The PDK used here is ASAP7 with modified .lib files: the timing, capacitance and power values were changed, while the .lef, .gds and wire RC files are unchanged. All results below are for the modified .lib, and differ from what the original PDK gives.

### src/rtl/xadc_packet_package.sv
// Shared types and constants for the XADC multi-channel sample packetizer.
package xadc_packet_package;

  typedef enum logic [1:0] {
    IDLE          = 2'd0,
    SEND_HEADER   = 2'd1,
    SEND_DATA     = 2'd2,
    SEND_CHECKSUM = 2'd3
  } pkt_state_e;

  localparam logic [3:0] HEADER_TYPE_DEFAULT = 4'h1;

endpackage

### src/rtl/xadc_multi_packetizer.sv
// Captures one sample from every enabled channel in a single cycle and streams
// it out as a byte packet: header, per-channel sample bytes (MSB first), XOR checksum.
//
// state         | meaning
// IDLE          | tracking channel_mask, waiting for all enabled channels valid
// SEND_HEADER   | presenting {HEADER_TYPE, seq}
// SEND_DATA     | presenting sample bytes of enabled channels, ascending index
// SEND_CHECKSUM | presenting XOR of header and data bytes (CHECKSUM_EN only)
module xadc_multi_packetizer
  import xadc_packet_package::*;
#(
  parameter int         NUM_CHANNELS = 2,
  parameter int         SAMPLE_WIDTH = 16,
  parameter int         CHECKSUM_EN  = 1,
  parameter logic [3:0] HEADER_TYPE  = HEADER_TYPE_DEFAULT
) (
  input  logic                                 clk,
  input  logic                                 rst,
  input  logic [NUM_CHANNELS-1:0]              channel_mask,
  input  logic [NUM_CHANNELS*SAMPLE_WIDTH-1:0] s_tdata,
  input  logic [NUM_CHANNELS-1:0]              s_tvalid,
  output logic [NUM_CHANNELS-1:0]              s_tready,
  output logic [7:0]                           m_tdata,
  output logic                                 m_tvalid,
  input  logic                                 m_tready,
  output logic                                 m_tlast,
  output logic                                 busy
);

  localparam int BPS    = SAMPLE_WIDTH / 8;
  localparam int CH_W   = (NUM_CHANNELS > 1) ? $clog2(NUM_CHANNELS) : 1;
  localparam int FLAT_W = NUM_CHANNELS * SAMPLE_WIDTH;

  pkt_state_e              state, state_nxt;
  logic [NUM_CHANNELS-1:0] mask_latched;
  logic [FLAT_W-1:0]       sample_q;
  logic [FLAT_W-1:0]       sample_shift;
  logic [CH_W-1:0]         ch_idx;
  logic [CH_W-1:0]         first_ch;
  logic [CH_W-1:0]         next_ch;
  logic                    has_next;
  logic [1:0]              byte_cnt;
  logic [3:0]              seq;
  logic [7:0]              chk_q;
  logic [7:0]              header;
  logic [7:0]              cur_byte;
  logic                    capture;
  logic                    last_data;
  logic                    hs;

  // rst gates capture so s_tready is held low while reset is asserted
  assign capture = rst && (state == IDLE) && (channel_mask != '0) &&
                   ((s_tvalid & channel_mask) == channel_mask);
  assign s_tready  = capture ? channel_mask : '0;
  assign header    = {HEADER_TYPE, seq};
  assign busy      = (state != IDLE);
  assign hs        = m_tvalid && m_tready;
  assign last_data = (byte_cnt == 2'd0) && !has_next;

  always_comb begin
    first_ch = '0;
    next_ch  = '0;
    has_next = 1'b0;
    for (int i = NUM_CHANNELS - 1; i >= 0; i--) begin
      if (channel_mask[i]) first_ch = CH_W'(i);
      if (mask_latched[i] && (i > int'(ch_idx))) begin
        has_next = 1'b1;
        next_ch  = CH_W'(i);
      end
    end
  end

  always_comb begin
    sample_shift = sample_q >> (int'(ch_idx) * SAMPLE_WIDTH + int'(byte_cnt) * 8);
    cur_byte     = sample_shift[7:0];
  end

  always_ff @(posedge clk or negedge rst) begin
    if (!rst) state <= IDLE;
    else      state <= state_nxt;
  end

  always_comb begin
    state_nxt = state;
    m_tvalid  = 1'b0;
    m_tlast   = 1'b0;
    m_tdata   = '0;
    case (state)
      IDLE: begin
        if (capture) state_nxt = SEND_HEADER;
      end
      SEND_HEADER: begin
        m_tvalid = 1'b1;
        m_tdata  = header;
        if (m_tready) state_nxt = SEND_DATA;
      end
      SEND_DATA: begin
        m_tvalid = 1'b1;
        m_tdata  = cur_byte;
        m_tlast  = (CHECKSUM_EN == 0) && last_data;
        if (m_tready && last_data)
          state_nxt = (CHECKSUM_EN != 0) ? SEND_CHECKSUM : IDLE;
      end
      SEND_CHECKSUM: begin
        m_tvalid = 1'b1;
        m_tdata  = chk_q;
        m_tlast  = 1'b1;
        if (m_tready) state_nxt = IDLE;
      end
      default: state_nxt = IDLE;
    endcase
  end

  always_ff @(posedge clk or negedge rst) begin
    if (!rst) begin
      mask_latched <= '0;
      sample_q     <= '0;
      ch_idx       <= '0;
      byte_cnt     <= '0;
      seq          <= '0;
      chk_q        <= '0;
    end else begin
      if (state == IDLE) mask_latched <= channel_mask;
      if (capture) begin
        for (int i = 0; i < NUM_CHANNELS; i++)
          if (channel_mask[i])
            sample_q[i*SAMPLE_WIDTH +: SAMPLE_WIDTH] <= s_tdata[i*SAMPLE_WIDTH +: SAMPLE_WIDTH];
        ch_idx   <= first_ch;
        byte_cnt <= 2'(BPS - 1);
      end
      if (hs) begin
        case (state)
          SEND_HEADER: chk_q <= header;
          SEND_DATA: begin
            chk_q <= chk_q ^ cur_byte;
            // byte_cnt counts down so the MSB of each sample goes first
            if (byte_cnt == 2'd0) begin
              ch_idx   <= next_ch;
              byte_cnt <= 2'(BPS - 1);
            end else begin
              byte_cnt <= byte_cnt - 2'd1;
            end
          end
          default: ;
        endcase
        if (m_tlast) seq <= seq + 4'd1;
      end
    end
  end

endmodule

### config.mk
export PLATFORM = asap7
export DESIGN_NAME = xadc_multi_packetizer
export DESIGN_NICKNAME = d
export VERILOG_FILES = /design/src/rtl/xadc_packet_package.sv /design/src/rtl/xadc_multi_packetizer.sv
export SDC_FILE = /design/constraint.sdc
export NUM_CORES = 1
export LEC_CHECK = 0
export BUFFER_PORTS_ARGS = -buffer_cell BUFx2_ASAP7_75t_R
export CORE_AREA = 1.2 1.2 10.5 10.7
export CORNER = TC
export DETAILED_ROUTE_END_ITERATION = 7
export DIE_AREA = 0 0 11.7 11.9
export GPL_ROUTABILITY_DRIVEN = 0
export PLACE_DENSITY = 0.76
export SKIP_CTS_REPAIR_TIMING = 1
export SLEW_MARGIN = 20
export SYNTH_ARGS = -nofsm -noshare
export SYNTH_HDL_FRONTEND = slang
export SYNTH_SLANG_ARGS = --single-unit
export TC_NLDM_LIB_FILES = /design/modified/asap7sc7p5t_AO_RVT_TT_nldm_211120.lib /design/modified/asap7sc7p5t_INVBUF_RVT_TT_nldm_220122.lib /design/modified/asap7sc7p5t_OA_RVT_TT_nldm_211120.lib /design/modified/asap7sc7p5t_SIMPLE_RVT_TT_nldm_211120.lib /design/modified/asap7sc7p5t_SEQ_RVT_TT_nldm_220123.lib
### constraint.sdc
# times in ps, capacitances in fF
create_clock -name clk -period 745 [get_ports clk]
set_clock_uncertainty 15 [all_clocks]
set_input_delay 149 -clock clk [delete_from_list [all_inputs] [get_ports clk]]
set_output_delay 149 -clock clk [all_outputs]
set_load 5 [all_outputs]
### asap7_excerpts/config.mk
# Some lines of asap7/config.mk
# The design's config.mk overrides what is set with ?=.
export DONT_USE_CELLS          = *x1p*_ASAP7* *xp*_ASAP7*
export DONT_USE_CELLS          += SDF* ICG*
export IO_PLACER_H             ?= M4
export IO_PLACER_V             ?= M5
export PLACE_DENSITY ?= 0.60
export MIN_ROUTING_LAYER       ?= M2
export MIN_CLK_ROUTING_LAYER   ?= M4
export MAX_ROUTING_LAYER       ?= M7
### asap7_excerpts/tech.lef
# Some lines of asap7/lef/asap7_tech_1x_201209.lef
LAYER M2
  TYPE ROUTING ;
  DIRECTION HORIZONTAL ;
  WIDTH 0.018 ;
  PITCH 0.045 0.036 ;
END M2
LAYER M3
  TYPE ROUTING ;
  DIRECTION VERTICAL ;
  PITCH 0.036 ;
  WIDTH 0.018 ;
END M3
LAYER M4
  TYPE ROUTING ;
  DIRECTION HORIZONTAL ;
  PITCH 0.048 ;
  WIDTH 0.024 ;
END M4
LAYER M5
  TYPE ROUTING ;
  DIRECTION VERTICAL ;
  PITCH 0.048 ;
  WIDTH 0.024 ;
END M5
LAYER M6
  TYPE ROUTING ;
  DIRECTION HORIZONTAL ;
  PITCH 0.064 ;
  WIDTH 0.032 ;
END M6
LAYER M7
  TYPE ROUTING ;
  DIRECTION VERTICAL ;
  PITCH 0.064 ;
  WIDTH 0.032 ;
  TYPE ROUTING ;
  DIRECTION VERTICAL ;
END M7
# Some lines of asap7/lef/asap7sc7p5t_28_R_1x_220121a.lef
SITE asap7sc7p5t
  CLASS CORE ;
  SIZE 0.054 BY 0.270 ;
END asap7sc7p5t
### asap7_excerpts/setRC.tcl
# Some lines of asap7/setRC.tcl
# kohm/um and fF/um, for estimates until the routed wires are extracted.
set_layer_rc -layer M2 -resistance 4.62311E-02 -capacitance 1.84542E-01
set_layer_rc -layer M3 -resistance 3.63251E-02 -capacitance 1.53955E-01
set_layer_rc -layer M4 -resistance 2.03083E-02 -capacitance 1.89434E-01
set_layer_rc -layer M5 -resistance 1.93005E-02 -capacitance 1.71593E-01
set_layer_rc -layer M6 -resistance 1.18619E-02 -capacitance 1.76146E-01
set_layer_rc -layer M7 -resistance 1.25311E-02 -capacitance 1.47030E-01
set_wire_rc -signal -resistance 3.23151E-02 -capacitance 1.73323E-01
set_wire_rc -clock -resistance 5.13971E-02 -capacitance 1.44549E-01
### asap7_excerpts/modified/cells.lib
/* modified .lib: these are not the original PDK's values */
/* An excerpt, not the whole library; the values are the modified ones that the flow read. Cells:
   for some kinds of gate, the type with the most total area after synthesis (run 1). It also covers
   part of the worst setup path after layout (run 1). Some of that path's arcs have their delay
   table, with only the index points near the path's slews and loads. Of an arc's conditions, only
   those that set its delay on the path are kept. The other tables are samples, cut to their first
   index points. All files have the units and conditions of the first. Everything else is left out.
   */
/* /design/modified/asap7sc7p5t_AO_RVT_TT_nldm_211120.lib (modified) */
library (asap7sc7p5t_AO_RVT_TT_nldm_211120) {
  delay_model : table_lookup;
  capacitive_load_unit (1,ff);
  leakage_power_unit : "1pW";
  time_unit : "1ps";
  voltage_unit : "1V";
  nom_voltage : 0.7;
  lu_table_template (delay_template_7x7_x1) {
    variable_1 : input_net_transition;
    variable_2 : total_output_net_capacitance;
  }
  power_lut_template (power_template_7x7_x1) {
    variable_1 : input_transition_time;
    variable_2 : total_output_net_capacitance;
  }
  cell (AO21x1_ASAP7_75t_R) {
    area : 0.08748;
    leakage_power () {
      value : 71.5865;
    }
    pin (Y) {
      direction : output;
      function : "(A1 * A2) + (B)";
      timing () {
        related_pin : "B";
        timing_sense : positive_unate;
        timing_type : combinational;
        when : "(!A1 * A2)";
        cell_fall (delay_template_7x7_x1) {
          index_1 ("10, 20");
          index_2 ("0.72, 1.44, 2.88");
          values ( \
            "19.632, 22.3478, 27.0323", \
            "21.9095, 24.6073, 29.2995" \
          );
        }
      }
      internal_power () {
        related_pin : "B";
        when : "(!A1 * !A2)";
        rise_power (power_template_7x7_x1) {
          index_1 ("5, 10");
          index_2 ("0.72, 1.44, 2.88");
          values ( \
            "0.107136, 0.111434, 0.114952", \
            "0.102727, 0.106781, 0.110429" \
          );
        }
      }
    }
    pin (A1) {
      direction : input;
      capacitance : 0.422579;
      rise_capacitance : 0.422579;
      fall_capacitance : 0.416084;
    }
    pin (A2) {
      direction : input;
      capacitance : 0.433215;
      rise_capacitance : 0.433215;
      fall_capacitance : 0.432904;
    }
    pin (B) {
      direction : input;
      capacitance : 0.43376;
      rise_capacitance : 0.429028;
      fall_capacitance : 0.43376;
    }
  }
}
/* /design/modified/asap7sc7p5t_INVBUF_RVT_TT_nldm_220122.lib (modified) */
library (asap7sc7p5t_INVBUF_RVT_TT_nldm_211120) {
  lu_table_template (delay_template_7x7_x1) {
    variable_1 : input_net_transition;
    variable_2 : total_output_net_capacitance;
  }
  power_lut_template (power_template_7x7_x1) {
    variable_1 : input_transition_time;
    variable_2 : total_output_net_capacitance;
  }
  cell (BUFx2_ASAP7_75t_R) {
    area : 0.0729;
    leakage_power () {
      value : 117.326;
    }
    pin (Y) {
      direction : output;
      function : "A";
      timing () {
        related_pin : "A";
        timing_sense : positive_unate;
        timing_type : combinational;
        cell_fall (delay_template_7x7_x1) {
          index_1 ("5, 10, 20");
          index_2 ("1.44, 2.88, 5.76");
          values ( \
            "17.3609, 20.2266, 25.1737", \
            "18.945, 21.8312, 26.7788", \
            "22.4042, 25.21, 30.0946" \
          );
        }
      }
      internal_power () {
        related_pin : "A";
        rise_power (power_template_7x7_x1) {
          index_1 ("5, 10, 20");
          index_2 ("1.44, 2.88");
          values ( \
            "0.203338, 0.213062", \
            "0.199073, 0.20799", \
            "0.190196, 0.195888" \
          );
        }
      }
    }
    pin (A) {
      direction : input;
      capacitance : 0.534279;
      rise_capacitance : 0.534279;
      fall_capacitance : 0.53423;
    }
  }
  cell (INVx1_ASAP7_75t_R) {
    area : 0.04374;
    leakage_power () {
      value : 23.533;
    }
    pin (Y) {
      direction : output;
      function : "!A";
      timing () {
        related_pin : "A";
        timing_sense : negative_unate;
        timing_type : combinational;
        cell_fall (delay_template_7x7_x1) {
          index_1 ("80, 160");
          index_2 ("5.76, 11.52");
          values ( \
            "49.971, 72.1184", \
            "67.552, 97.657" \
          );
        }
      }
    }
    pin (A) {
      direction : input;
      capacitance : 0.557935;
      rise_capacitance : 0.557935;
      fall_capacitance : 0.557682;
    }
  }
}
/* /design/modified/asap7sc7p5t_OA_RVT_TT_nldm_211120.lib (modified) */
library (asap7sc7p5t_OA_RVT_TT_nldm_211120) {
  lu_table_template (delay_template_7x7_x1) {
    variable_1 : input_net_transition;
    variable_2 : total_output_net_capacitance;
  }
  cell (OA211x2_ASAP7_75t_R) {
    area : 0.11664;
    leakage_power () {
      value : 88.7298;
    }
    pin (Y) {
      direction : output;
      function : "(A1 * B * C) + (A2 * B * C)";
      timing () {
        related_pin : "B";
        timing_sense : positive_unate;
        timing_type : combinational;
        when : "(A1 * A2 * C)";
        cell_fall (delay_template_7x7_x1) {
          index_1 ("80, 160, 320");
          index_2 ("1.44, 2.88");
          values ( \
            "82.0046, 87.4311", \
            "110.226, 116.383", \
            "150.92, 157.976" \
          );
        }
      }
    }
    pin (A1) {
      direction : input;
      capacitance : 0.492973;
      rise_capacitance : 0.487954;
      fall_capacitance : 0.492973;
    }
    pin (A2) {
      direction : input;
      capacitance : 0.522077;
      rise_capacitance : 0.521818;
      fall_capacitance : 0.522077;
    }
    pin (B) {
      direction : input;
      capacitance : 0.39775;
      rise_capacitance : 0.39775;
      fall_capacitance : 0.391424;
    }
    pin (C) {
      direction : input;
      capacitance : 0.408499;
      rise_capacitance : 0.408499;
      fall_capacitance : 0.399815;
    }
  }
  cell (OA21x2_ASAP7_75t_R) {
    area : 0.10206;
    pin (Y) {
      direction : output;
      function : "(A1 * B) + (A2 * B)";
      timing () {
        related_pin : "B";
        timing_sense : positive_unate;
        timing_type : combinational;
        when : "(A1 * !A2)";
        cell_fall (delay_template_7x7_x1) {
          index_1 ("20, 40");
          index_2 ("1.44, 2.88");
          values ( \
            "29.669, 33.6389", \
            "37.7647, 41.8856" \
          );
        }
      }
    }
    pin (A1) {
      direction : input;
      capacitance : 0.560231;
      rise_capacitance : 0.552616;
      fall_capacitance : 0.560231;
    }
    pin (A2) {
      direction : input;
      capacitance : 0.59074;
      rise_capacitance : 0.589763;
      fall_capacitance : 0.59074;
    }
    pin (B) {
      direction : input;
      capacitance : 0.578381;
      rise_capacitance : 0.578381;
      fall_capacitance : 0.570762;
    }
  }
}
/* /design/modified/asap7sc7p5t_SIMPLE_RVT_TT_nldm_211120.lib (modified) */
library (asap7sc7p5t_SIMPLE_RVT_TT_nldm_211120) {
  lu_table_template (delay_template_7x7_x1) {
    variable_1 : input_net_transition;
    variable_2 : total_output_net_capacitance;
  }
  cell (AND2x2_ASAP7_75t_R) {
    area : 0.08748;
    leakage_power () {
      value : 110.842;
    }
    pin (Y) {
      direction : output;
      function : "(A * B)";
      timing () {
        related_pin : "A";
        timing_sense : positive_unate;
        timing_type : combinational;
        cell_rise (delay_template_7x7_x1) {
          index_1 ("5, 10, 20");
          index_2 ("1.44, 2.88, 5.76");
          values ( \
            "21.5838, 25.5638, 32.4787", \
            "22.9292, 26.8972, 33.8388", \
            "25.4934, 29.4546, 36.3784" \
          );
        }
      }
    }
    pin (A) {
      direction : input;
      capacitance : 0.372161;
      rise_capacitance : 0.372161;
      fall_capacitance : 0.361979;
    }
    pin (B) {
      direction : input;
      capacitance : 0.405268;
      rise_capacitance : 0.405039;
      fall_capacitance : 0.405268;
    }
  }
  cell (NAND2x1_ASAP7_75t_R) {
    area : 0.08748;
    leakage_power () {
      value : 39.2313;
    }
    pin (Y) {
      direction : output;
      function : "(!A) + (!B)";
      timing () {
        related_pin : "A";
        timing_sense : negative_unate;
        timing_type : combinational;
        cell_rise (delay_template_7x7_x1) {
          index_1 ("5, 10, 20");
          index_2 ("0.72, 1.44");
          values ( \
            "8.19791, 10.5396", \
            "9.55307, 11.9717", \
            "12.4431, 14.8161" \
          );
        }
      }
    }
    pin (A) {
      direction : input;
      capacitance : 0.673324;
      rise_capacitance : 0.673324;
      fall_capacitance : 0.6487;
    }
    pin (B) {
      direction : input;
      capacitance : 0.673425;
      rise_capacitance : 0.672413;
      fall_capacitance : 0.673425;
    }
  }
  cell (NOR2x1_ASAP7_75t_R) {
    area : 0.08748;
    leakage_power () {
      value : 43.4933;
    }
    pin (Y) {
      direction : output;
      function : "(!A * !B)";
      timing () {
        related_pin : "A";
        timing_sense : negative_unate;
        timing_type : combinational;
        cell_rise (delay_template_7x7_x1) {
          index_1 ("5, 10, 20");
          index_2 ("0.72, 1.44, 2.88");
          values ( \
            "12.06, 15.7057, 22.8878", \
            "14.0138, 17.6883, 24.9077", \
            "17.1159, 21.2047, 28.4629" \
          );
        }
      }
    }
    pin (A) {
      direction : input;
      capacitance : 0.921251;
      rise_capacitance : 0.886644;
      fall_capacitance : 0.921251;
    }
    pin (B) {
      direction : input;
      capacitance : 0.935806;
      rise_capacitance : 0.935806;
      fall_capacitance : 0.933533;
    }
  }
  cell (OR3x1_ASAP7_75t_R) {
    area : 0.08748;
    leakage_power () {
      value : 74.0899;
    }
    pin (Y) {
      direction : output;
      function : "(A) + (B) + (C)";
      timing () {
        related_pin : "A";
        timing_sense : positive_unate;
        timing_type : combinational;
        cell_rise (delay_template_7x7_x1) {
          index_1 ("5, 10");
          index_2 ("0.72, 1.44");
          values ( \
            "17.4292, 21.4382", \
            "19.6243, 23.6257" \
          );
        }
      }
    }
    pin (A) {
      direction : input;
      capacitance : 0.603339;
      rise_capacitance : 0.603339;
      fall_capacitance : 0.6012;
    }
    pin (B) {
      direction : input;
      capacitance : 0.564123;
      rise_capacitance : 0.552578;
      fall_capacitance : 0.564123;
    }
    pin (C) {
      direction : input;
      capacitance : 0.564415;
      rise_capacitance : 0.551792;
      fall_capacitance : 0.564415;
    }
  }
  cell (TIEHIx1_ASAP7_75t_R) {
    area : 0.04374;
    leakage_power () {
      value : 0.771613;
    }
    pin (H) {
      direction : output;
      function : "1";
    }
  }
  cell (XNOR2x2_ASAP7_75t_R) {
    area : 0.16038;
    leakage_power () {
      value : 179.768;
    }
    pin (Y) {
      direction : output;
      function : "(A * B) + (!A * !B)";
      timing () {
        related_pin : "A";
        timing_sense : positive_unate;
        timing_type : combinational;
        when : "B";
        cell_rise (delay_template_7x7_x1) {
          index_1 ("5, 10");
          index_2 ("1.44, 2.88");
          values ( \
            "16.3112, 19.0639", \
            "17.1712, 19.9236" \
          );
        }
      }
    }
    pin (A) {
      direction : input;
      capacitance : 0.914296;
      rise_capacitance : 0.910289;
      fall_capacitance : 0.914296;
    }
    pin (B) {
      direction : input;
      capacitance : 0.883927;
      rise_capacitance : 0.883927;
      fall_capacitance : 0.785624;
    }
  }
}
/* /design/modified/asap7sc7p5t_SEQ_RVT_TT_nldm_220123.lib (modified) */
library (asap7sc7p5t_SEQ_RVT_TT_nldm_220123) {
  lu_table_template (delay_template_7x7) {
    variable_1 : input_net_transition;
    variable_2 : total_output_net_capacitance;
  }
  power_lut_template (passive_power_template_7x1) {
    variable_1 : input_transition_time;
  }
  cell (DFFASRHQNx1_ASAP7_75t_R) {
    area : 0.37908;
    leakage_power () {
      value : 262.585;
    }
    pin (QN) {
      direction : output;
      function : "IQN";
      timing () {
        related_pin : "CLK";
        timing_sense : non_unate;
        timing_type : rising_edge;
        cell_rise (delay_template_7x7) {
          index_1 ("20, 40, 80");
          index_2 ("11.52, 23.04, 46.08");
          values ( \
            "99.8163, 141.996, 226.025", \
            "104.926, 147.25, 231", \
            "112.212, 154.508, 238.424" \
          );
        }
      }
    }
    pin (CLK) {
      direction : input;
      capacitance : 0.337916;
      rise_capacitance : 0.337916;
      fall_capacitance : 0.3366;
      internal_power () {
        when : "(!D * !RESETN * !SETN * !QN)";
        rise_power (passive_power_template_7x1) {
          index_1 ("5, 10, 20");
          values ( \
            "0.3845, 0.380316, 0.373288" \
          );
        }
      }
    }
    pin (D) {
      direction : input;
      capacitance : 0.410026;
      rise_capacitance : 0.410026;
      fall_capacitance : 0.407891;
    }
    pin (RESETN) {
      direction : input;
      capacitance : 0.540047;
      rise_capacitance : 0.540047;
      fall_capacitance : 0.538247;
    }
    pin (SETN) {
      direction : input;
      capacitance : 0.787999;
      rise_capacitance : 0.786385;
      fall_capacitance : 0.787999;
    }
    ff (IQN,IQNN) {
      clear : "!SETN";
      clocked_on : "CLK";
      next_state : "!D";
      preset : "!RESETN";
    }
  }
}
The following results are with the modified .lib, not the original.
## Use of the excerpt's cells after synthesis (run 1)

Cells by type:

| cell type | count | area (um^2) |
|---|---|---|
| DFFASRHQNx1 | 50 | 18.954 |
| AO21x1 | 46 | 4.024 |
| BUFx2 | 50 | 3.645 |
| NOR2x1 | 37 | 3.237 |
| NAND2x1 | 33 | 2.887 |
| OA211x2 | 17 | 1.983 |
| AND2x2 | 18 | 1.575 |
| INVx1 | 26 | 1.137 |
| XNOR2x2 | 5 | 0.802 |
| OR3x1 | 7 | 0.612 |
| OA21x2 | 5 | 0.510 |
| TIEHIx1 | 1 | 0.044 |
| types not in the excerpt (19) | 49 | 6.138 |
| all cells | 344 | 45.548 |

## Slew, load and delay along the final worst setup path (run 1)

Loads are pin plus wire capacitance. Wire resistance can move a delay away from a plain table lookup.

| start of the path | value |
|---|---|
| path kind | register to output |
| clock arrival at the launching flip-flop | 49.6 ps |

Arcs:

| cell type | timing arc | edges | input wire delay (ps) | slew at the input (ps) | fanout | load (fF) | cell delay (ps) |
|---|---|---|---|---|---|---|---|
| DFFASRHQNx1 | CLK to QN | rise to rise | 0.0 | 33.6 | 18 | 14.14 | 112.2 |
| INVx1 | A to Y | rise to fall | 0.8 | 128.0 | 15 | 9.53 | 77.6 |
| OA211x2 | B to Y | fall to fall | 0.2 | 101.7 | 5 | 2.70 | 94.5 |
| OA21x2 | B to Y | fall to fall | 0.2 | 29.3 | 3 | 2.19 | 35.4 |
| AO21x1 | B to Y | fall to fall | 0.2 | 19.0 | 1 | 0.60 | 21.2 |
| BUFx2 | A to Y | fall to fall | 0.0 | 10.3 | 1 | 5.14 | 25.6 |

| at the end point | value |
|---|---|
| arrival time | 418.0 ps |
| data required time | 581.0 ps |
| setup slack | 163.0 ps |

The following results are with the modified .lib, not the original.
==> results of run 1 <==
[per-stage QoR]
step / power (mW) / setup WS (ps) / instance area [um^2] / hold slack, ps / utilization
6_report: 0.545 / 163 / 49.2 / 52.8 / 0.581
5_1_grt: 0.563 / 142 / 49.2 / 51.9 / 0.581
4_1_cts: 0.546 / 164 / 49.2 / 49.4 / 0.581
3_5_place_dp: 0.515 / 225 / 48.6 / 53.6 / 0.573
3_3_place_gp: 0.512 / 232 / 48.6 / 53.0 / 0.573
2_1_floorplan: 0.530 / 280 / 47.7 / 49.6 / -
[per-layer routing]
layer  share of wire  track usage
M3              0.48        0.141
M6                 0            0
M5             0.052       0.0260
M7                 0            0
M4              0.10       0.0250
M2              0.37        0.168
[cell families after synthesis]
logic type,synth area share
flops,0.416
buf+inv,0.138
compound gates,0.218
other cells,0.000960
xor+xnor,0.0211
simple gates,0.206
[cell usage after synthesis]
cell type	count
BUFx3	5
AO222x2	4
DFFASRHQNx1	50
NOR2x1	37
OA21x2	5
AO33x2	3
INVx1	26
AND3x1	6
OAI21x1	5
INVx2	1
OA211x2	17
BUFx12f	1
BUFx2	50
OR3x1	7
AOI21x1	3
AND4x1	2
OA33x2	1
TIEHIx1	1
AOI211x1	1
XNOR2x2	5
OR4x1	1
NAND3x1	1
BUFx6f	5
AO221x1	1
XOR2x2	1
NAND2x1	33
AO22x1	4
OR2x2	1
AND2x2	18
AO21x1	46
AO32x1	3
[worst max path at each step]
stage	endpoint	slack, ps	depth (start not counted)
final	m_tdata[0]	163	5
after global placement	m_tdata[0]	232	5
after CTS	m_tdata[0]	164	5
after detailed placement	m_tdata[0]	225	5
after floorplan	s_tready[1]	280	5
after global routing	m_tdata[1]	142	5
[critical path: stages, from the launching register on]
cell         delay (ps)
DFFASRHQNx1         112
INVx1                78
OA211x2              94
OA21x2               35
AO21x1               21
BUFx2                26
[state kept, by name, summed over array words and instances (netlist names)]
register      flops
sample_q         32
chk_q             8
seq               4
byte_cnt          2
state             2
ch_idx            1
mask_latched      1
[power by group through the flow]
stage          combinational, mW  clock [mW]  sequential, mW
6_report                   0.270      0.0343           0.241
4_1_cts                    0.271      0.0349           0.241
3_5_place_dp               0.270           0           0.245
5_1_grt                    0.282      0.0366           0.245
2_1_floorplan              0.303           0           0.227
3_3_place_gp               0.268           0           0.245
[cell type report]
cell class,count,area [um^2]
Sequential cell,50,19.0
Timing Repair Buffer,54,3.98
Clock buffer,7,0.554
Fill cell,475,35.5
Inverter,27,1.20
Multi-Input combinational cell,205,20.3
Tap cell,68,1.98
Tie cell,50,2.19
Clock inverter,1,0.0875
==> out/qor.yml, run 1 <==
coreArea_um2: 84.8
fmax_mhz: 1720
clk_path_buf_depth: 2
overflow: 0
die_w_um: 11.7
hold_class: "reg2reg"
wirelength_um: 814
r2r_setup_slack_ps: 341
slew-limit-headroom: 0.481
tns_ps: 0
dpl.cell_count: 454
layout_common_cells: "BUFx2, DFFASRHQNx1, TIEHIx1, AO21x1, NOR2x1"
die_area_um2: 139
place_hpwl_um: 613
yosysTopAreaCell: "DFFASRHQNx1"
drive_gt1_frac: 0.299
setup_viol: 0
crit_fanout: 18
start_util: 0.537
p_clk_frac: 0.063
rsz0062_at_grt: "false"
io_buffer_count: 51
hold_path_depth: 2
max_cap_violations: 0
htreeDepth: 2
clk_pin_slew_worst_paths_ps: 38
drv_slew: 0
synthCells: 344
irDropWorstVdd_v: 0.00264
rr_worst_depth: 5
cts_sinks: 50
p_leak_nw: 21.5
drtIter0Drc: 99
fin_cells: 462
clock_latency_ps: 52
dr_wl_m4_um: 83
fin_crit_ps: 582
pwr-share-comb: 0.496
ios: 52
hold_violations: 0
ant_nets: 0
area_growth_pct: 8.07
syn_area_um2: 45.5
route.vias.total: 3087
synth-seq-cells: 50
tightest_slew_ps: 166
dr.pass1.iters: 3
drt-m2-wl_um: 298
tritoncts: "done"
end_kind: "output pin"
synth_area_per_cell_um2: 0.132
grt_max_degree: 51
switching_share: 0.317
p_seq_frac: 0.442
rows: 34
cts_buffers: 5
yosysSeqAreaShare: 0.416
synth_cell_types: 31
crit_type: "reg2out"
synth_top_area_frac: 0.416
powerDensity_nw_per_um2: 11100
min_from: "mask_latched[1]"
r2r-start: "state[1]"
grt_usage: 0.0733
p_switching_uw: 173
routed_via_density: 6.68
synth_area_leaders: "DFFASRHQNx1, AO21x1, BUFx2"
wl_per_cell_um: 1.76
first_global_vias: 2880
crit_required_ps: 581
yosys_warnings: 1
n_antenna_cell: 0
die_h_um: 11.9
grt_pass1_wl_mm: 1.33
status: "complete, no violations"
reg2reg_to: "chk_q[3]"
crit_start: "state[1]"
m3_length_um: 389
cts_root_buffer: "BUFx2"
start_kind: "flip-flop"
min_period_over_period: 0.781
intPower_uw: 373
min_to: "mask_latched[1]"
worstPathArrival_ps: 418
drc: 0
final_common_cell: "BUFx2"
fin_nets: 432
No activity file was read; power rests on OpenSTA's default activity.
==> run 2: changes to the inputs <==
==> constraint.sdc (replaced) <==
# times in ps, capacitances in fF
create_clock -name clk -period 590 [get_ports clk]
set_clock_uncertainty 15 [all_clocks]
set_input_delay 118 -clock clk [delete_from_list [all_inputs] [get_ports clk]]
set_output_delay 118 -clock clk [all_outputs]
set_load 5 [all_outputs]
The following results are with the modified .lib, not the original.
==> run 2 against run 1 <==
Power rose by 28%. Flip-flop and latch count unchanged. First-iteration DRC count decreased by 13%. Largest power group unchanged. Global-route usage is 0.11 points higher. Cell area up 0.68%. Via count decreased by 2.7%. Highest routed layer unchanged. Final cell count rose by 0.43%. Die area is the same. Critical path depth rose by 1.
==> out/qor.yml, run 2 (synthesis results as in run 1) <==
ios: 52
end_kind: "output pin"
io_buffer_count: 51
hold_violations: 0
drc: 0
min_period_over_period: 0.832
hold_ws_ps: 53.3
htreeDepth: 2
coreArea_um2: 84.8
clk_path_buf_depth: 2
powerDensity_nw_per_um2: 14100
tritoncts: "done"
p_leak_nw: 22.0
status: "complete, no violations"
cts_buffers: 5
die_w_um: 11.7
crit_fanout: 14
rows: 34
clk_pin_slew_worst_paths_ps: 38
layout_common_cells: "BUFx2, DFFASRHQNx1, TIEHIx1, AO21x1, NOR2x1"
critPathMaxStageDelay_ps: 97
drtIter0Drc: 86
fin_crit_ps: 491
route.vias.total: 3003
cts_root_buffer: "BUFx2"
final_common_cell: "BUFx2"
ant_nets: 0
clock_latency_ps: 52
slew-limit-headroom: 0.602
dr.pass1.iters: 2
grt_pass1_wl_mm: 1.35
crit_required_ps: 457
wirelength_um: 831
cpMostUsedCell: "AND2x2"
max_cap_violations: 0
reg_top3: "sample_q (32), chk_q (8), seq (4)"
grt_max_degree: 51
fin_nets: 434
routed_via_density: 6.47
die_h_um: 11.9
n_antenna_cell: 0
tightest_slew_ps: 127
start_util: 0.537
fmax_mhz: 2040
worstPathArrival_ps: 358
die_area_um2: 139
irDropWorstVdd_v: 0.00299
tns_ps: 0
worstPathCellList: "INVx2 > AND2x2 > OA33x2 > OAI21x1 > AND2x2 > BUFx2"
first_global_vias: 2869
place_hpwl_um: 617
grt_usage: 0.0744
drive_gt1_frac: 0.303
drv_slew: 0
largest_register: "sample_q"
rsz0062_at_grt: "false"
largest_reg_flops: 32
setup_viol: 0
crit_type: "reg2out"
cpMaxStageDelayCell: "DFFASRHQNx1"
wl_per_cell_um: 1.79
area_growth_pct: 8.80
r2r_setup_slack_ps: 195
hold_class: "reg2reg"
overflow: 0
cts_sinks: 50
start_kind: "flip-flop"
-- run 2: final cells by class --
cell class	instances	area (um^2)
tap	68	1.98
clock buffer	8	0.802
sequential	50	19.0
multi-input combinational	205	20.3
fill	468	35.2
timing repair buffer	56	4.16
inverter	27	1.20
tie	50	2.19
-- run 2: metal layers --
layer	vias to the layer above	global-route usage	wire, um
M2	1644	0.172	314
M1	1161	-	-
M3	164	0.148	410
M6	0	0	0
M4	34	0.0219	69
M5	0	0.0209	36
M7	-	0	0
-- run 2: power breakdown --
part | internal (mW) | switching [mW]
Sequential | 0.249 | 0.0517
Clock | 0.0256 | 0.0268
Combinational | 0.206 | 0.142
-- run 2: final timing paths --
| kind | end | depth (start not counted) | startpoint |
|---|---|---|---|
| min in group asynchronous | seq[2] | 2 | rst |
| setup / recovery | m_tdata[4] | 6 | byte_cnt[0] |
| setup reg to reg | sample_q[29] | 6 | state[1] |
| hold / removal | byte_cnt[1] | 1 | byte_cnt[1] |
| max in group asynchronous | sample_q[14] | 2 | rst |
| hold reg to reg | byte_cnt[1] | 1 | byte_cnt[1] |
-- run 2: critical path: cells and delay by family, from the launching register on --
family,cells,cell delay (ps)
AO/OA/AOI/OAI,2,75
buffers and inverters,2,69
flip-flops,1,97
AND/OR/NAND/NOR,2,65
-- run 2: stage by stage --
stage          total power [mW]   util  instances  cell area [um^2]  setup WS (ps)
3_3_place_gp              0.649  0.575        456              48.8            164
4_1_cts                   0.702  0.585        464              49.6           99.2
6_report                  0.701  0.585        464              49.6           99.1
5_1_grt                   0.723  0.585        464              49.6           85.7
2_1_floorplan             0.669      -        393              47.7            187
3_5_place_dp              0.653  0.575        456              48.8            161
==> run 3: changes to the inputs <==
--- a/config.mk
+++ b/config.mk
@@ -5,13 +5,14 @@
 export SDC_FILE = /design/constraint.sdc
 export NUM_CORES = 1
 export LEC_CHECK = 0
+export ABC_AREA = 1
 export BUFFER_PORTS_ARGS = -buffer_cell BUFx2_ASAP7_75t_R
-export CORE_AREA = 1.2 1.2 10.5 10.7
+export CORE_AREA = 1.2 1.2 11 11.2
 export CORNER = TC
 export DETAILED_ROUTE_END_ITERATION = 7
-export DIE_AREA = 0 0 11.7 11.9
+export DIE_AREA = 0 0 12.2 12.4
 export GPL_ROUTABILITY_DRIVEN = 0
-export PLACE_DENSITY = 0.76
+export PLACE_DENSITY = 0.78
 export SKIP_CTS_REPAIR_TIMING = 1
 export SLEW_MARGIN = 20
 export SYNTH_ARGS = -nofsm -noshare
==> constraint.sdc (replaced) <==
# times in ps, capacitances in fF
create_clock -name clk -period 415 [get_ports clk]
set_clock_uncertainty 15 [all_clocks]
set_input_delay 83 -clock clk [delete_from_list [all_inputs] [get_ports clk]]
set_output_delay 83 -clock clk [all_outputs]
set_load 5 [all_outputs]
The following results are with the modified .lib, not the original.
==> run 3 against run 2 <==
Sequential share of layout area down 4.2 points. Utilization up 0.41 points. Register-to-register slack worse by 52 ps. Largest cell class unchanged.
==> out/qor.yml, run 3 <==
status: "complete, no violations"
fmax_mhz: 2640
clk_pin_slew_worst_paths_ps: 37
ios: 52
end_kind: "output pin"
dr.pass1.iters: 3
grt_pass1_wl_mm: 1.41
post-route-util: 0.589
n_antenna_cell: 0
dr_wl_m4_um: 66
fin_nets: 508
wl_per_cell_um: 1.55
largest_reg_flops: 32
crit_type: "reg2out"
cpMaxStageDelayCell: "DFFASRHQNx1"
rows: 36
start_kind: "flip-flop"
clock_latency_ps: 51
worstPathArrival_ps: 281
synthCells: 395
start_util: 0.527
yosys_warnings: 1
hold_class: "in2reg"
reg2reg_to: "sample_q[26]"
fin_crit_ps: 379
cp.depth: 7
overflow: 0
setup_viol: 0
final_common_cell: "NAND2x1"
p_leak_nw: 22.9
drv_slew: 0
drt-m2-wl_um: 314
die_area_um2: 151
synth_area_leaders: "DFFASRHQNx1, NAND2x1, NAND3x1"
die_h_um: 12.4
cts_sinks: 50
drive_gt1_frac: 0.206
hold_path_depth: 2
r2r-start: "state[1]"
hold_violations: 0
layout_common_cells: "NAND2x1, BUFx2, INVx1, DFFASRHQNx1, TIEHIx1"
htreeDepth: 2
routed_via_density: 5.81
synth_cell_types: 26
top_layer: "M5"
powerDensity_nw_per_um2: 17300
grt_max_degree: 51
area_growth_pct: 11.7
crit_start: "byte_cnt[0]"
m3_length_um: 423
yosysTopAreaCell: "DFFASRHQNx1"
rr_worst_depth: 7
cts_root_buffer: "BUFx2"
crit_fanout: 12
cp-endpoint: "m_tdata[4]"
crit_family: "flip-flops"
yosysMostFrequentCell: "NAND2x1"
r2r_setup_slack_ps: 143
tns_ps: 0
reg_top3: "sample_q (32), chk_q (8), seq (4)"
coreArea_um2: 94.5
min_period_over_period: 0.914
largest_register: "sample_q"
cpMostUsedCell: "NAND2x1"
yosysSeqAreaShare: 0.381
crit_required_ps: 317
synth_common_cells: "NAND2x1, INVx1, DFFASRHQNx1"
drc: 0
synth-seq-cells: 50
tritoncts: "done"
ant_nets: 0
die_w_um: 12.2
dpl.cell_count: 534
cts_buffers: 5
fin_cells: 542
max_cap_violations: 0
syn_area_um2: 49.8
rsz0062_at_grt: "false"
synthFlopType: "DFFASRHQNx1"
critPathMaxStageDelay_ps: 89
placed_cell_area_um2: 54.9
tightest_slew_ps: 132
synth_top_area_frac: 0.381
synth_area_per_cell_um2: 0.126
worstPathCellList: "BUFx3 > NAND2x1 > NAND2x1 > NAND2x1 > AOI21x1 > AO22x1 > BUFx2"
async_reset_ff_frac: 1.00
route.vias.total: 3150
place_hpwl_um: 680
io_buffer_count: 51
irDropWorstVdd_v: 0.00600
slew-limit-headroom: 0.586
wirelength_um: 841
grt_usage: 0.0705
clk_path_buf_depth: 2
path_buf_inv: 2
drtIter0Drc: 88
final_cell_area_um2: 55.6
first_global_vias: 3114
==> run 3: cell types whose count changed in the layout (fill, tap and decap cells not counted), moves of 6 or more <==
cell and delta:
XOR2x2 +6, AO21x1 -20, OA211x2 -17, NOR2x1 -35
AOI21x1 +9, NAND2x1 +100, INVx1 +29, AND3x1 -6
NAND3x1 +15, OAI21x1 +11
==> run 3: how the worst min path moves through the flow <==
stage	startpoint	to	slack [ps]
2_1_floorplan	sample_q[17]	sample_q[17]	38
3_3_place_gp	sample_q[30]	sample_q[30]	40
3_5_place_dp	sample_q[29]	sample_q[29]	41
4_1_cts	s_tdata[10]	sample_q[10]	26
5_1_grt	s_tdata[6]	sample_q[6]	24
6_report	s_tdata[15]	sample_q[15]	28
==> run 3: area by class of cell <==
type | count | area (um^2)
fillers | 537 | 38.9
multi-input cells | 247 | 24.9
flip-flops and latches | 50 | 19.0
repair buffers | 54 | 3.98
inverters | 61 | 2.83
tie cells | 50 | 2.19
well taps | 72 | 2.10
clock buffers | 7 | 0.598
clock inverters | 1 | 0.0875
==> run 3: metrics by stage <==
stage	worst slack [ps]	total power [mW]	hold slack [ps]
6_report	35.5	0.965	27.8
5_1_grt	22.7	1.00	24.0
4_1_cts	34.7	0.970	26.4
3_5_place_dp	90.4	0.909	40.7
3_3_place_gp	93.4	0.900	40.5
2_1_floorplan	118	0.890	38.2
==> run 3: logic make-up after synthesis <==
family	count (synthesis)	synth area share
flops	50	0.381
buf+inv	97	0.119
compound gates	65	0.141
other cells	1	0.000878
xor+xnor	8	0.0258
simple gates	174	0.333
==> run 3: power by group <==
part	switching, mW	internal, mW	leakage (nW)
clock network	0.0380	0.0288	0.604
logic	0.253	0.253	14.5
registers	0.0495	0.343	7.86
total	0.340	0.625	22.9
==> run 3: worst reg2reg max path, delay by kind of cell (launching register included) <==
| family | cells | stage delay [ps] |
|---|---|---|
| flip-flops | 1 | 77 |
| buffers and inverters | 2 | 61 |
| AND/OR/NAND/NOR | 3 | 59 |
| AO/OA/AOI/OAI | 2 | 43 |
==> run 3: layer usage <==
metal,track usage,vias to the layer above
M1,-,1278
M2,0.151,1710
M3,0.149,130
M4,0.0218,32
M5,0.0217,0
M6,0,0
M7,0,-
